`src/rtl/qpsk_pkg.sv`:
```
// Shared QPSK types and the Gray-coded dibit-to-constellation mapping.
package qpsk_pkg;

  localparam int unsigned SAMPLE_W = 16;
  localparam int unsigned AXIS_W   = 32;

  typedef struct packed {
    logic signed [SAMPLE_W-1:0] i;
    logic signed [SAMPLE_W-1:0] q;
  } iq_t;

  localparam logic signed [SAMPLE_W-1:0] QPSK_AMP_DEFAULT = 16'sd23170;

  // b1 selects the sign of I, b0 the sign of Q; -amp is the exact two's complement
  function automatic iq_t qpsk_map(input logic [1:0] dibit,
                                   input logic signed [SAMPLE_W-1:0] amp);
    iq_t s;
    s.i = dibit[1] ? SAMPLE_W'(-amp) : amp;
    s.q = dibit[0] ? SAMPLE_W'(-amp) : amp;
    return s;
  endfunction

endpackage

```
`src/rtl/qpsk_symbol_mapper_if.sv`:
```
// Stream channel carrying 32-bit items with valid/ready/last handshake.
interface qpsk_symbol_mapper_if;
  import qpsk_pkg::*;

  logic [AXIS_W-1:0] tdata;
  logic              tlast;
  logic              tvalid;
  logic              tready;

  modport master (output tdata, output tlast, output tvalid, input tready);
  modport slave  (input tdata, input tlast, input tvalid, output tready);

endinterface

```
`src/rtl/qpsk_symbol_mapper.sv`:
```
// QPSK mapper: each accepted dibit becomes N repeated {I,Q} samples, with
// the symbol's tlast marked only on its final repeat.
module qpsk_symbol_mapper
  import qpsk_pkg::*;
#(
  parameter int unsigned                N   = 4,
  parameter logic signed [SAMPLE_W-1:0] AMP = QPSK_AMP_DEFAULT
) (
  input  logic                 ce_clk,
  input  logic                 ce_rst_n,
  qpsk_symbol_mapper_if.slave  s_axis,
  qpsk_symbol_mapper_if.master m_axis
);

  localparam int unsigned    PW         = (N > 1) ? $clog2(N) : 1;
  localparam logic [PW-1:0]  LAST_PHASE = PW'(N - 1);

  localparam logic [0:0] IDLE = 1'b0;
  localparam logic [0:0] EMIT = 1'b1;

  logic [0:0]    state_q, state_d;
  logic [PW-1:0] phase_q, phase_d;
  iq_t           data_q, data_d;
  logic          sym_last_q, sym_last_d;
  logic          tlast_q, tlast_d;
  logic          rst_done_q;

  logic last_phase_c;
  logic s_ready_c;
  logic s_fire_c;
  logic m_fire_c;
  logic unused_tdata_c;

  assign last_phase_c = (phase_q == LAST_PHASE);
  // Input opens only when idle or when the final repeat leaves this cycle
  assign s_ready_c = rst_done_q &
                     ((state_q == IDLE) |
                      ((state_q == EMIT) & m_axis.tready & last_phase_c));
  assign s_fire_c  = s_axis.tvalid & s_ready_c;
  assign m_fire_c  = (state_q == EMIT) & m_axis.tready;

  assign unused_tdata_c = ^s_axis.tdata[AXIS_W-1:2];

  // Holds input ready low until the first clock edge after reset release
  always_ff @(posedge ce_clk or negedge ce_rst_n) begin
    if (!ce_rst_n) rst_done_q <= 1'b0;
    else           rst_done_q <= 1'b1;
  end

  always_ff @(posedge ce_clk or negedge ce_rst_n) begin
    if (!ce_rst_n) begin
      state_q    <= IDLE;
      phase_q    <= '0;
      data_q     <= '0;
      sym_last_q <= 1'b0;
      tlast_q    <= 1'b0;
    end else begin
      state_q    <= state_d;
      phase_q    <= phase_d;
      data_q     <= data_d;
      sym_last_q <= sym_last_d;
      tlast_q    <= tlast_d;
    end
  end

  always_comb begin
    state_d    = state_q;
    phase_d    = phase_q;
    data_d     = data_q;
    sym_last_d = sym_last_q;

    case (state_q)
      IDLE: begin
        if (s_fire_c) state_d = EMIT;
      end
      EMIT: begin
        if (m_fire_c) begin
          if (!last_phase_c) begin
            phase_d = phase_q + PW'(1);
          end else if (!s_fire_c) begin
            state_d    = IDLE;
            phase_d    = '0;
            sym_last_d = 1'b0;
          end
        end
      end
      default: state_d = IDLE;
    endcase

    // A new symbol can only be accepted from IDLE or on the final repeat
    if (s_fire_c) begin
      state_d    = EMIT;
      phase_d    = '0;
      data_d     = qpsk_map(s_axis.tdata[1:0], AMP);
      sym_last_d = s_axis.tlast;
    end

    tlast_d = sym_last_d & (state_d == EMIT) & (phase_d == LAST_PHASE);
  end

  assign s_axis.tready = s_ready_c;
  assign m_axis.tvalid = (state_q == EMIT);
  assign m_axis.tdata  = data_q;
  assign m_axis.tlast  = tlast_q;

endmodule

```
`src/flat_wrapper.sv`:
```
// flat-port wrapper written by rule: the top's interface ports become plain ports
module qpsk_symbol_mapper_flat import qpsk_pkg::*;
#(
  parameter int unsigned                N   = 4,
  parameter logic signed [SAMPLE_W-1:0] AMP = QPSK_AMP_DEFAULT
)
  (ce_clk, ce_rst_n, s_axis_tdata, s_axis_tlast, s_axis_tvalid, s_axis_tready, m_axis_tdata, m_axis_tlast, m_axis_tvalid, m_axis_tready);
  qpsk_symbol_mapper_if s_axis_i ();
  qpsk_symbol_mapper_if m_axis_i ();
  input  logic ce_clk;
  input  logic ce_rst_n;
  input wire logic [$bits(s_axis_i.tdata)-1:0] s_axis_tdata;
  input wire logic [$bits(s_axis_i.tlast)-1:0] s_axis_tlast;
  input wire logic [$bits(s_axis_i.tvalid)-1:0] s_axis_tvalid;
  output wire logic [$bits(s_axis_i.tready)-1:0] s_axis_tready;
  output wire logic [$bits(m_axis_i.tdata)-1:0] m_axis_tdata;
  output wire logic [$bits(m_axis_i.tlast)-1:0] m_axis_tlast;
  output wire logic [$bits(m_axis_i.tvalid)-1:0] m_axis_tvalid;
  input wire logic [$bits(m_axis_i.tready)-1:0] m_axis_tready;
  assign s_axis_i.tdata = s_axis_tdata;
  assign s_axis_i.tlast = s_axis_tlast;
  assign s_axis_i.tvalid = s_axis_tvalid;
  assign s_axis_tready = s_axis_i.tready;
  assign m_axis_tdata = m_axis_i.tdata;
  assign m_axis_tlast = m_axis_i.tlast;
  assign m_axis_tvalid = m_axis_i.tvalid;
  assign m_axis_i.tready = m_axis_tready;
  qpsk_symbol_mapper #(.N(N), .AMP(AMP)) u_core (.ce_clk(ce_clk), .ce_rst_n(ce_rst_n), .s_axis(s_axis_i), .m_axis(m_axis_i));
endmodule
```
`config.mk`:
```
export PLATFORM = ihp-sg13g2
export DESIGN_NAME = qpsk_symbol_mapper_flat
export DESIGN_NICKNAME = d
export VERILOG_FILES = /design/src/rtl/qpsk_pkg.sv /design/src/rtl/qpsk_symbol_mapper_if.sv /design/src/rtl/qpsk_symbol_mapper.sv /design/src/flat_wrapper.sv
export SDC_FILE = /design/constraint.sdc
export NUM_CORES = 1
export LEC_CHECK = 0
export BUFFER_PORTS_ARGS = -buffer_cell sg13g2_buf_2
export CAP_MARGIN = 20
export CORE_AREA = 25 25 88 91
export DETAILED_ROUTE_END_ITERATION = 10
export DIE_AREA = 0 0 113 116
export PLACE_DENSITY = 0.61
export SETUP_SLACK_MARGIN = 0.4
export SYNTH_ARGS = -nofsm -noshare
export SYNTH_HDL_FRONTEND = slang
export SYNTH_SLANG_ARGS = --single-unit
```
`constraint.sdc`:
```
create_clock -name ce_clk -period 1.34 [get_ports ce_clk]
set_input_delay 0.268 -clock ce_clk [delete_from_list [all_inputs] [get_ports ce_clk]]
set_output_delay 0.268 -clock ce_clk [all_outputs]
set_load 0.05 [all_outputs]
```
`ihp-sg13g2_excerpts/config.mk`:
```
# Excerpt of ihp-sg13g2/config.mk
# A value set with ?= is a default, which the design's own settings replace.
export DONT_USE_CELLS += \
sg13g2_lgcp_1 \
sg13g2_sighold \
sg13g2_slgcp_1 \
sg13g2_dfrbp_2
export MIN_ROUTING_LAYER    ?= Metal2
export MAX_ROUTING_LAYER    ?= Metal5
```
`ihp-sg13g2_excerpts/tech.lef`:
```
# Excerpt of ihp-sg13g2/lef/sg13g2_tech.lef
LAYER Metal2
  TYPE ROUTING ;
  DIRECTION VERTICAL ;
  PITCH 0.48 ;
  WIDTH 0.20 ;
END Metal2
LAYER Metal3
  TYPE ROUTING ;
  DIRECTION HORIZONTAL ;
  PITCH 0.42 ;
  WIDTH 0.20 ;
END Metal3
LAYER Metal4
  TYPE ROUTING ;
  DIRECTION VERTICAL ;
  PITCH 0.48 ;
  WIDTH 0.20 ;
END Metal4
LAYER Metal5
  TYPE ROUTING ;
  DIRECTION HORIZONTAL ;
  PITCH 0.42 ;
  WIDTH 0.20 ;
END Metal5
# Excerpt of ihp-sg13g2/lef/sg13g2_stdcell.lef
SITE CoreSite
  CLASS CORE ;
  SIZE 0.48 BY 3.78 ;
END CoreSite
```
`ihp-sg13g2_excerpts/setRC.tcl`:
```
# Excerpt of ihp-sg13g2/setRC.tcl
# kohm/um and pF/um, for estimates until the routed wires are extracted.
set_layer_rc -layer Metal2 -resistance 2.53519E-03 -capacitance 1.69121E-04
set_layer_rc -layer Metal3 -resistance 1.54329E-03 -capacitance 1.82832E-04
set_layer_rc -layer Metal4 -resistance 6.31424E-04 -capacitance 1.66454E-04
set_layer_rc -layer Metal5 -resistance 6.84051E-04 -capacitance 8.57431E-05
set_wire_rc -signal -resistance 2.07259E-03 -capacitance 1.73072E-04
set_wire_rc -clock -resistance 2.48603E-03 -capacitance 1.44812E-04
```
`ihp-sg13g2_excerpts/cells.lib`:
```
/* Parts of the Liberty data used for synthesis and timing (excerpt, values as in the source).
   Cells: for some kinds of gate, the type with the most total area after synthesis of the first
   run. Some cells of the worst setup path after layout of the first run are included. Some of that
   path's arcs have their delay table, with only the index points near the path's slews and loads.
   The other tables are samples, cut to their first index points. Other cells, attributes and tables
   are omitted. */
/* ihp-sg13g2/lib/sg13g2_stdcell_typ_1p20V_25C.lib */
library (sg13g2_stdcell_typ_1p20V_25C) {
  delay_model : table_lookup;
  capacitive_load_unit (1,pf);
  leakage_power_unit : "1pW";
  time_unit : "1ns";
  voltage_unit : "1V";
  input_threshold_pct_fall : 50;
  input_threshold_pct_rise : 50;
  nom_temperature : 25;
  nom_voltage : 1.2;
  output_threshold_pct_fall : 50;
  output_threshold_pct_rise : 50;
  slew_lower_threshold_pct_fall : 20;
  slew_lower_threshold_pct_rise : 20;
  slew_upper_threshold_pct_fall : 80;
  slew_upper_threshold_pct_rise : 80;
  operating_conditions (sg13g2_stdcell_typ_1p20V_25C) {
    process : 1;
    temperature : 25;
    voltage : 1.2;
  }
  lu_table_template (TIMING_DELAY_7x7ds1) {
    variable_1 : input_net_transition;
    variable_2 : total_output_net_capacitance;
  }
  power_lut_template (passive_POWER_7x1ds1) {
    variable_1 : input_transition_time;
  }
  cell (sg13g2_and2_1) {
    area : 9.072;
    cell_leakage_power : 137.61;
    pin (X) {
      direction : "output";
      function : "(A*B)";
    }
    pin (A) {
      direction : "input";
      capacitance : 0.00254256;
    }
    pin (B) {
      direction : "input";
      capacitance : 0.00253612;
    }
  }
  cell (sg13g2_and2_2) {
    area : 10.8864;
    pin (X) {
      direction : "output";
      function : "(A*B)";
      timing () {
        related_pin : "B";
        timing_sense : positive_unate;
        timing_type : combinational;
        cell_rise (TIMING_DELAY_7x7ds1) {
          index_1 ("0.0186, 0.0966");
          index_2 ("0.001, 0.0468, 0.078");
          values ( \
            "0.0863817, 0.164218, 0.208246", \
            "0.119986, 0.198528, 0.24261" \
          );
        }
      }
    }
    pin (A) {
      direction : "input";
      capacitance : 0.00253864;
    }
    pin (B) {
      direction : "input";
      capacitance : 0.00255322;
    }
  }
  cell (sg13g2_buf_1) {
    area : 7.2576;
    cell_leakage_power : 110.317;
    pin (X) {
      direction : "output";
      function : "A";
    }
    pin (A) {
      direction : "input";
      capacitance : 0.00226339;
    }
  }
  cell (sg13g2_buf_8) {
    area : 23.5872;
    pin (X) {
      direction : "output";
      function : "A";
      timing () {
        related_pin : "A";
        timing_sense : positive_unate;
        timing_type : combinational;
        cell_rise (TIMING_DELAY_7x7ds1) {
          index_1 ("0.0186, 0.0966, 0.174");
          index_2 ("0.001, 0.1872");
          values ( \
            "0.0558704, 0.128711", \
            "0.0936785, 0.167695", \
            "0.118276, 0.194256" \
          );
        }
      }
    }
    pin (A) {
      direction : "input";
      capacitance : 0.00856578;
    }
  }
  cell (sg13g2_dfrbpq_1) {
    area : 48.9888;
    cell_leakage_power : 510.516;
    pin (Q) {
      direction : "output";
      function : "IQ";
    }
    pin (CLK) {
      direction : "input";
      capacitance : 0.00276968;
      internal_power () {
        rise_power (passive_POWER_7x1ds1) {
          index_1 ("0.0186, 0.0966");
          values ( \
            "0.0110468, 0.0106605" \
          );
        }
      }
    }
    pin (D) {
      direction : "input";
      capacitance : 0.00141962;
    }
    pin (RESET_B) {
      direction : "input";
      capacitance : 0.00508666;
    }
    ff (IQ,IQN) {
      clear : "RESET_B'";
      clocked_on : "CLK";
      next_state : "D";
    }
  }
  cell (sg13g2_dfrbpq_2) {
    area : 50.8032;
    pin (Q) {
      direction : "output";
      function : "IQ";
      timing () {
        related_pin : "CLK";
        timing_sense : non_unate;
        timing_type : rising_edge;
        cell_rise (TIMING_DELAY_7x7ds1) {
          index_1 ("0.0186, 0.0966");
          index_2 ("0.001, 0.0468");
          values ( \
            "0.167479, 0.239245", \
            "0.205028, 0.276785" \
          );
        }
      }
    }
    pin (CLK) {
      direction : "input";
      capacitance : 0.00277906;
    }
    pin (D) {
      direction : "input";
      capacitance : 0.00142328;
    }
    pin (RESET_B) {
      direction : "input";
      capacitance : 0.00513072;
    }
    ff (IQ,IQN) {
      clear : "RESET_B'";
      clocked_on : "CLK";
      next_state : "D";
    }
  }
  cell (sg13g2_mux2_1) {
    area : 18.144;
    cell_leakage_power : 246.339;
    pin (X) {
      direction : "output";
      function : "(!S*A0)+(S*A1)";
    }
    pin (A0) {
      direction : "input";
      capacitance : 0.00278055;
    }
    pin (A1) {
      direction : "input";
      capacitance : 0.00288461;
    }
    pin (S) {
      direction : "input";
      capacitance : 0.00505031;
    }
  }
  cell (sg13g2_nand2_1) {
    area : 7.2576;
    cell_leakage_power : 81.2456;
    pin (Y) {
      direction : "output";
      function : "!(A*B)";
      timing () {
        related_pin : "A";
        timing_sense : negative_unate;
        timing_type : combinational;
        cell_rise (TIMING_DELAY_7x7ds1) {
          index_1 ("0.0186, 0.0966, 0.174");
          index_2 ("0.001, 0.0234");
          values ( \
            "0.022718, 0.0868603", \
            "0.0437056, 0.129513", \
            "0.0541793, 0.163308" \
          );
        }
      }
    }
    pin (A) {
      direction : "input";
      capacitance : 0.00288593;
    }
    pin (B) {
      direction : "input";
      capacitance : 0.00297812;
    }
  }
  cell (sg13g2_nand3_1) {
    area : 9.072;
    pin (Y) {
      direction : "output";
      function : "!(A*B*C)";
      timing () {
        related_pin : "C";
        timing_sense : negative_unate;
        timing_type : combinational;
        cell_fall (TIMING_DELAY_7x7ds1) {
          index_1 ("0.0186, 0.0966, 0.174");
          index_2 ("0.001, 0.0234, 0.039");
          values ( \
            "0.0571511, 0.192513, 0.285443", \
            "0.0828929, 0.223763, 0.317191", \
            "0.099889, 0.250183, 0.344842" \
          );
        }
      }
    }
    pin (A) {
      direction : "input";
      capacitance : 0.00287977;
    }
    pin (B) {
      direction : "input";
      capacitance : 0.00300949;
    }
    pin (C) {
      direction : "input";
      capacitance : 0.00297917;
    }
  }
}
```
[The excerpt's cells in the synthesized netlist of the first run]
Cells by type
  dfrbpq_1: count 11, area of all instances 538.9 um^2
  buf_1: count 27, area of all instances 196.0 um^2
  mux2_1: count 5, area of all instances 90.7 um^2
  nand2_1: count 6, area of all instances 43.5 um^2
  and2_1: count 2, area of all instances 18.1 um^2
  nand3_1: count 2, area of all instances 18.1 um^2
  other types (13): count 15, area of all instances 163.3 um^2
  total: count 68, area of all instances 1068.7 um^2

[Slew, load and delay along the final worst setup path of the first run]
Extracted parasitics: loads include the wires, and delays are computed at the effective capacitance, not at the whole load.
Start of the path
  path kind: register -> output
  launch clock arrival: 0.1595 ns
Arcs
  dfrbpq_2: timing arc CLK->Q, edges rise->rise, wire delay to the input 0.0000 ns, slew at the input 0.0616 ns, fanout 2, load 0.0083 pF, arc delay 0.1996 ns, arrival at the output 0.3591 ns
  nand3_1: timing arc C->Y, edges rise->fall, wire delay to the input 0.0001 ns, slew at the input 0.0319 ns, fanout 2, load 0.0080 pF, arc delay 0.1040 ns, arrival at the output 0.4633 ns
  nand2_1: timing arc A->Y, edges fall->rise, wire delay to the input 0.0001 ns, slew at the input 0.0880 ns, fanout 2, load 0.0068 pF, arc delay 0.0630 ns, arrival at the output 0.5263 ns
  and2_2: timing arc B->X, edges rise->rise, wire delay to the input 0.0000 ns, slew at the input 0.0490 ns, fanout 1, load 0.0091 pF, arc delay 0.1133 ns, arrival at the output 0.6396 ns
  buf_8: timing arc A->X, edges rise->rise, wire delay to the input 0.0000 ns, slew at the input 0.0380 ns, fanout 1, load 0.0526 pF, arc delay 0.0852 ns, arrival at the output 0.7248 ns
At the end point
  data arrival time: 0.7256 ns
  data required time: 1.0720 ns
  slack: 0.3464 ns

==> results.cfg, run 1 <==
[run_status]
status = complete, no violations

[yosys]
netlist_instances = 68
ys_types = 19
ys_seq_elements = 11
synth_area_per_cell_um2 = 15.72
ys_seq_area_share_pct = 50.42
syn-cell-area_mm2 = 0.001069
ys_warn_count = 1

[drt]
metal3_length_um = 1598
via_count = 460
wl_metal4_um = 0
viasPerCell = 5.000
postRouteAntennaNets = 0
dr.first_iter.drc_count = 36
wl_um = 2634
drc_errors = 0
wl_metal2_um = 1035
dr.pass1.iters = 3
wl_per_cell_um = 28.63

[critical_path]
worst_setup_path_end_kind = output pin
critPathLaunchType = flop
r2r_start = u_core.phase_q[0]
path_max_fanout = 2
reg2reg_to = u_core.m_axis.tdata[29]
r2r_slack_ns = 0.48
r2r_cells = 4
critPathKind = reg2out
cp.arrival_ns = 0.73
cp_data_required_time_ns = 1.07

[worst_hold_path]
worstHoldStart = s_axis_tdata[0]
holdPathStages = 2
hold_path_class = in2reg
min_to = u_core.m_axis.tdata[13]

[timing]
fanout_violations = 0
rsz0062_at_grt = yes
slew_viol_final = 0
slew_headroom_pct = 93.44
worst_slack_ns = 0.3464
period_needed_ns = 0.9936
setup_viol = 0
tightest_slew_ns = 0.1646
hold_violations = 0
timing.final.crit_share_pct = 74.15
clock_skew_ns = 0.0007089
hold_slack_ns = 0.3005
tns_ns = 0
fmax_mhz = 1006

[grt]
top_usage_layer = Metal3
first_global_vias = 466
grt_pass1_wl_um = 3513
grt_use_metal3_pct = 5.403
track_usage_pct = 2.568
grt_util_metal2_pct = 4.747
metal4_usage_pct = 0
grt_overflow = 0
grt_max_degree = 9
antenna_found_initial = 0

[floorplanning]
num_io_pins = 72
fp.dieArea_mm2 = 0.01311
die_h_um = 116
nWellTaps = 0
row_count = 17
die_x_um = 113
start_util_pct = 26.65
fp.coreArea_mm2 = 0.004010

[clocking]
cts-root-buf = buf_2
cts_buffers = 3
cts-hold-fix-buffers = 0
path_clk_slew_ns = 0.06
clock_sinks = 11
cts_max_path_buffers = 2
htreeDepth = 1
cts_tree = done
clock_latency_ns = 0.16

[layout]
seq_area_um2 = 542.5
fill_cells = 255
final_area_mm2 = 0.001497
multiInputGateArea_um2 = 310.3
drive_gt1_share_pct = 55.43
n_antenna_cell = 0
synthToLayoutAreaGrowth_pct = 40.07
nNetsFinal = 130

[power_and_ir_drop]
p_leak_uw = 0.1698
ir_drop_v = 0.004436
p_per_area_mw_per_mm2 = 1600

[flow_run]
cap_violations = 0

[placed_design]
gp_congestion = 0.6188
place_area_mm2 = 0.001272
dp_hpwl_um = 2238
dpl_worst_slack_ns = 0.3100
port_buffers = 39
[timing repair]
action | CTS | global route
setup buffers | 2 | 0
setup endpoints to repair | 15 | 14
gates resized for setup | 17 | 13
pin swaps | 2 | 1
[flip-flops by register name, summed over array words and instances (netlist names)]
name                  cells
u_core.m_axis.tdata       5
u_core.m_axis.tvalid      1
u_core.rst_done_q         1
u_core.phase_q            2
u_core.m_axis.tlast       1
u_core.sym_last_q         1
[layout make-up]
type,instances,area share [%]
sequential,11,36.24
timing repair buffer,46,38.67
clock buffer,3,1.818
tie,3,1.455
inverter,2,0.7273
multi-input combinational,26,20.73
clock inverter,1,0.3636
[synth_stat cells (all sizes together)]
cell type  count  area share [%]
a21oi          2             2.2
tiehi          1            0.68
and2           2             1.7
mux2           6              10
dfrbpq        11              50
and4           1             1.4
buf           27              18
and3           1             1.2
xnor2          1             1.4
xor2           1             1.4
o21ai          2             1.7
or2            1            0.85
nand2          7             5.1
nand3          2             1.7
inv            2             1.0
tielo          1            0.68
[how the worst max path moves through the flow]
stage	start	to	slack, ns	cells after the start
global route	u_core.phase_q[0]	s_axis_tready	0.28	4
finish	u_core.phase_q[0]	s_axis_tready	0.35	4
floorplan	u_core.m_axis.tvalid	s_axis_tready	0.41	2
detailed placement	m_axis_tready	s_axis_tready	0.31	5
CTS	u_core.phase_q[1]	s_axis_tready	0.33	4
global placement	m_axis_tready	s_axis_tready	0.32	5
[where the power goes]
part / internal (µW) / switching, µW / total, µW
clock network: 46.9 / 65.6 / 113
registers: 612 / 60.1 / 672
logic: 578 / 1030 / 1610
total: 1240 / 1160 / 2400
[metal layers]
metal | part of all wire [%] | vias to the layer above
Metal2 | 39 | 216
Metal3 | 61 | 0
Metal1 | - | 244
Metal5 | 0 | -
Metal4 | 0 | 0
[per-stage QoR]
step / cells / power, µW / util (%)
after global placement: 86 / 2020 / 31.72
after CTS: 92 / 2268 / 34.93
after floorplan: 69 / 1736 / -
final: 92 / 2395 / 37.33
after global routing: 92 / 2499 / 37.33
after detailed placement: 86 / 2034 / 31.72
[cells by family after synthesis]
family                 count (synthesis)  synth area share [%]
buffers and inverters                 29                 19.35
AND/OR/NAND/NOR                       14                 11.88
flip-flops                            11                 50.42
multiplexers                           6                 10.36
AO/OA/AOI/OAI                          4                 3.905
XOR/XNOR                               2                 2.716
other                                  2                 1.358
[layout by cell type, fill, tap and decap left out, drive strengths merged]
master | netlist | final
a21oi | 2 | 2
and2 | 2 | 2
and3 | 1 | 1
and4 | 1 | 1
buf | 27 | 49
dfrbpq | 11 | 11
inv | 2 | 3
mux2 | 6 | 6
nand2 | 7 | 7
nand3 | 2 | 2
o21ai | 2 | 2
or2 | 1 | 1
tiehi | 1 | 1
tielo | 1 | 2
xnor2 | 1 | 1
xor2 | 1 | 1
[worst max-delay path, stage by stage (launching register included)]
cell and delay, ns:
dfrbpq_2 0.20, nand3_1 0.10, nand2_1 0.06, and2_2 0.11, buf_8 0.09
No activity file was read; power rests on OpenSTA's default activity.
==> run 2, diff against run 1 <==
--- a/config.mk
+++ b/config.mk
@@ -10,7 +10,7 @@
 export CORE_AREA = 25 25 88 91
 export DETAILED_ROUTE_END_ITERATION = 10
 export DIE_AREA = 0 0 113 116
-export PLACE_DENSITY = 0.61
+export PLACE_DENSITY = 0.64
 export SETUP_SLACK_MARGIN = 0.4
 export SYNTH_ARGS = -nofsm -noshare
 export SYNTH_HDL_FRONTEND = slang
==> constraint.sdc (replaced) <==
create_clock -name ce_clk -period 0.8 [get_ports ce_clk]
set_input_delay 0.16 -clock ce_clk [delete_from_list [all_inputs] [get_ports ce_clk]]
set_output_delay 0.16 -clock ce_clk [all_outputs]
set_load 0.05 [all_outputs]
==> run 2 against run 1 <==
Compared with the run above:
- the flow now finishes with violations (negative setup slack)
- via count up 8.0%
- clock skew up 0.0069 ns
- first-iteration DRC count up 2.8%
- setup slack worse by 0.46 ns
- critical path depth unchanged
- register-to-register slack worse by 0.56 ns
==> results.cfg, run 2 (synthesized netlist as in run 1, its figures left out) <==
[drt]
wl_metal2_um = 1972
metal3_length_um = 1239
viasPerCell = 4.477
wl_um = 3227
wl_per_cell_um = 29.07
top_layer_used = Metal4
drc_errors = 0
wl_metal4_um = 15
dr.first_iter.drc_count = 37
postRouteAntennaNets = 0
via_count = 497
dr.pass1.iters = 3

[floorplanning]
num_io_pins = 72
fp.coreArea_mm2 = 0.004010
start_util_pct = 26.65
die_h_um = 116
nWellTaps = 0
fp.dieArea_mm2 = 0.01311
row_count = 17
die_x_um = 113

[timing]
rsz0062_at_grt = yes
worst_slack_ns = -0.1114
hold_violations = 0
tightest_slew_ns = 0.1511
clock_skew_ns = 0.007606
hold_slack_ns = 0.2019
fmax_mhz = 1097
setup_viol = 7
slew_viol_final = 0
slew_headroom_pct = 93.97
period_needed_ns = 0.9114
timing.final.crit_share_pct = 113.9
fanout_violations = 0

[critical_path]
r2r_cells = 4
r2r_slack_ns = -0.08
critPathLaunchType = flop
cp.arrival_ns = 0.75
critPathKind = reg2out
path_max_fanout = 2
cp_data_required_time_ns = 0.64
worst_setup_path_end_kind = output pin
reg2reg_to = u_core.m_axis.tdata[29]
r2r_start = u_core.phase_q[0]

[layout]
fill_cells = 183
largest_reg_flops = 5
multiInputGateArea_um2 = 313.9
nNetsFinal = 149
seq_area_um2 = 557.0
final_cell_mix = 21 x buf_16, 19 x buf_8, 17 x buf_1, 10 x buf_2, 10 x dfrbpq_2
final_common_cell = buf_16
synthToLayoutAreaGrowth_pct = 137.5
n_antenna_cell = 0
drive_gt1_share_pct = 59.46

[power_and_ir_drop]
p_int_uw = 4023
comb_power_share_pct = 77.5
p_clk_share_pct = 2.9
power.switching_uw = 2333
p_sw_share_pct = 36.70
p_seq_share_pct = 19.6
p_leak_uw = 0.1366
power_uw = 6356
ir_drop_v = 0.01147
p_per_area_mw_per_mm2 = 2504

[grt]
grt_pass1_wl_um = 4708
grt_overflow = 0
antenna_found_initial = 0
grt_max_degree = 9
first_global_vias = 570
track_usage_pct = 3.546

[clocking]
htreeDepth = 1
path_clk_slew_ns = 0.07
cts_max_path_buffers = 2
cts-root-buf = buf_2
clock_sinks = 11
cts_buffers = 3
clock_latency_ns = 0.16
cts_tree = done
cts-hold-fix-buffers = 0

[placed_design]
port_buffers = 39
dp_hpwl_um = 2298
dpl_worst_slack_ns = -0.08009
gp_congestion = 0.5653

[run_status]
status = finished, violations left
violations = negative setup slack

[flow_run]
cap_violations = 0

[worst_hold_path]
holdPathStages = 2
worstHoldStart = s_axis_tdata[0]
hold_path_class = in2reg
min_to = u_core.m_axis.tdata[13]
==> run 2: cell count changes in the layout (fill, tap and decap cells not counted) <==
| cell | delta |
|---|---|
| buf_16 | +21 |
| buf_2 | -19 |
| buf_1 | +13 |
| buf_8 | +10 |
| dfrbpq_1 | -8 |
| dfrbpq_2 | +8 |
| buf_4 | -6 |
| nand2_1 | -1 |
| nand2_2 | +1 |
==> run 2: through the flow <==
step                utilization (%)  setup TNS (ns)  instance area [µm²]  cells
floorplan                         -               0                 1502     69
global placement              33.30         -0.1882                 1335     92
detailed placement            33.30         -0.4103                 1335     92
CTS                           62.08         -0.4921                 2489    107
global route                  63.30          -1.054                 2538    111
finish                        63.30         -0.4770                 2538    111
==> run 2: worst max-delay path by stage <==
stage,startpoint,endpoint,slack [ns],cells past startpoint
after global routing,u_core.phase_q[1],s_axis_tready,-0.18,4
after CTS,u_core.phase_q[1],s_axis_tready,-0.12,4
final,u_core.phase_q[0],s_axis_tready,-0.11,4
after detailed placement,m_axis_tready,s_axis_tready,-0.08,5
after global placement,m_axis_tready,s_axis_tready,-0.05,5
after floorplan,u_core.phase_q[0],u_core.m_axis.tdata[13],0.03,3
==> run 2: metal layers <==
layer	track usage (%)	up-vias
Metal4	0	0
Metal1	-	281
Metal5	0	-
Metal3	5.207	4
Metal2	9.388	212
==> run 2: area by class of cell <==
type | instances | share of cell area [%]
timing repair buffer | 65 | 63.12
sequential | 11 | 21.94
multi-input combinational | 26 | 12.37
clock buffer | 3 | 1.072
tie | 3 | 0.8578
inverter | 2 | 0.4289
clock inverter | 1 | 0.2144
==> run 2: power groups by stage <==
stage	Clock (µW)	Sequential, µW	Combinational [µW]
global placement	0	1170	2290
detailed placement	0	1190	2320
floorplan	0	1560	2450
CTS	187	1240	4850
finish	185	1240	4930
global route	210	1270	5100
==> run 2: repair_timing <==
action,4_1_cts,5_1_grt
setup buffers,11,4
cloned,0,0
setup endpoints to repair,43,45
gates resized for setup,101,2
pin swaps,4,2
==> run 2: critical path, stage by stage, from the launching register on <==
cell and delay [ns]:
dfrbpq_2 0.20, nand3_1 0.12, nand2_1 0.07, and2_2 0.12
buf_8 0.09
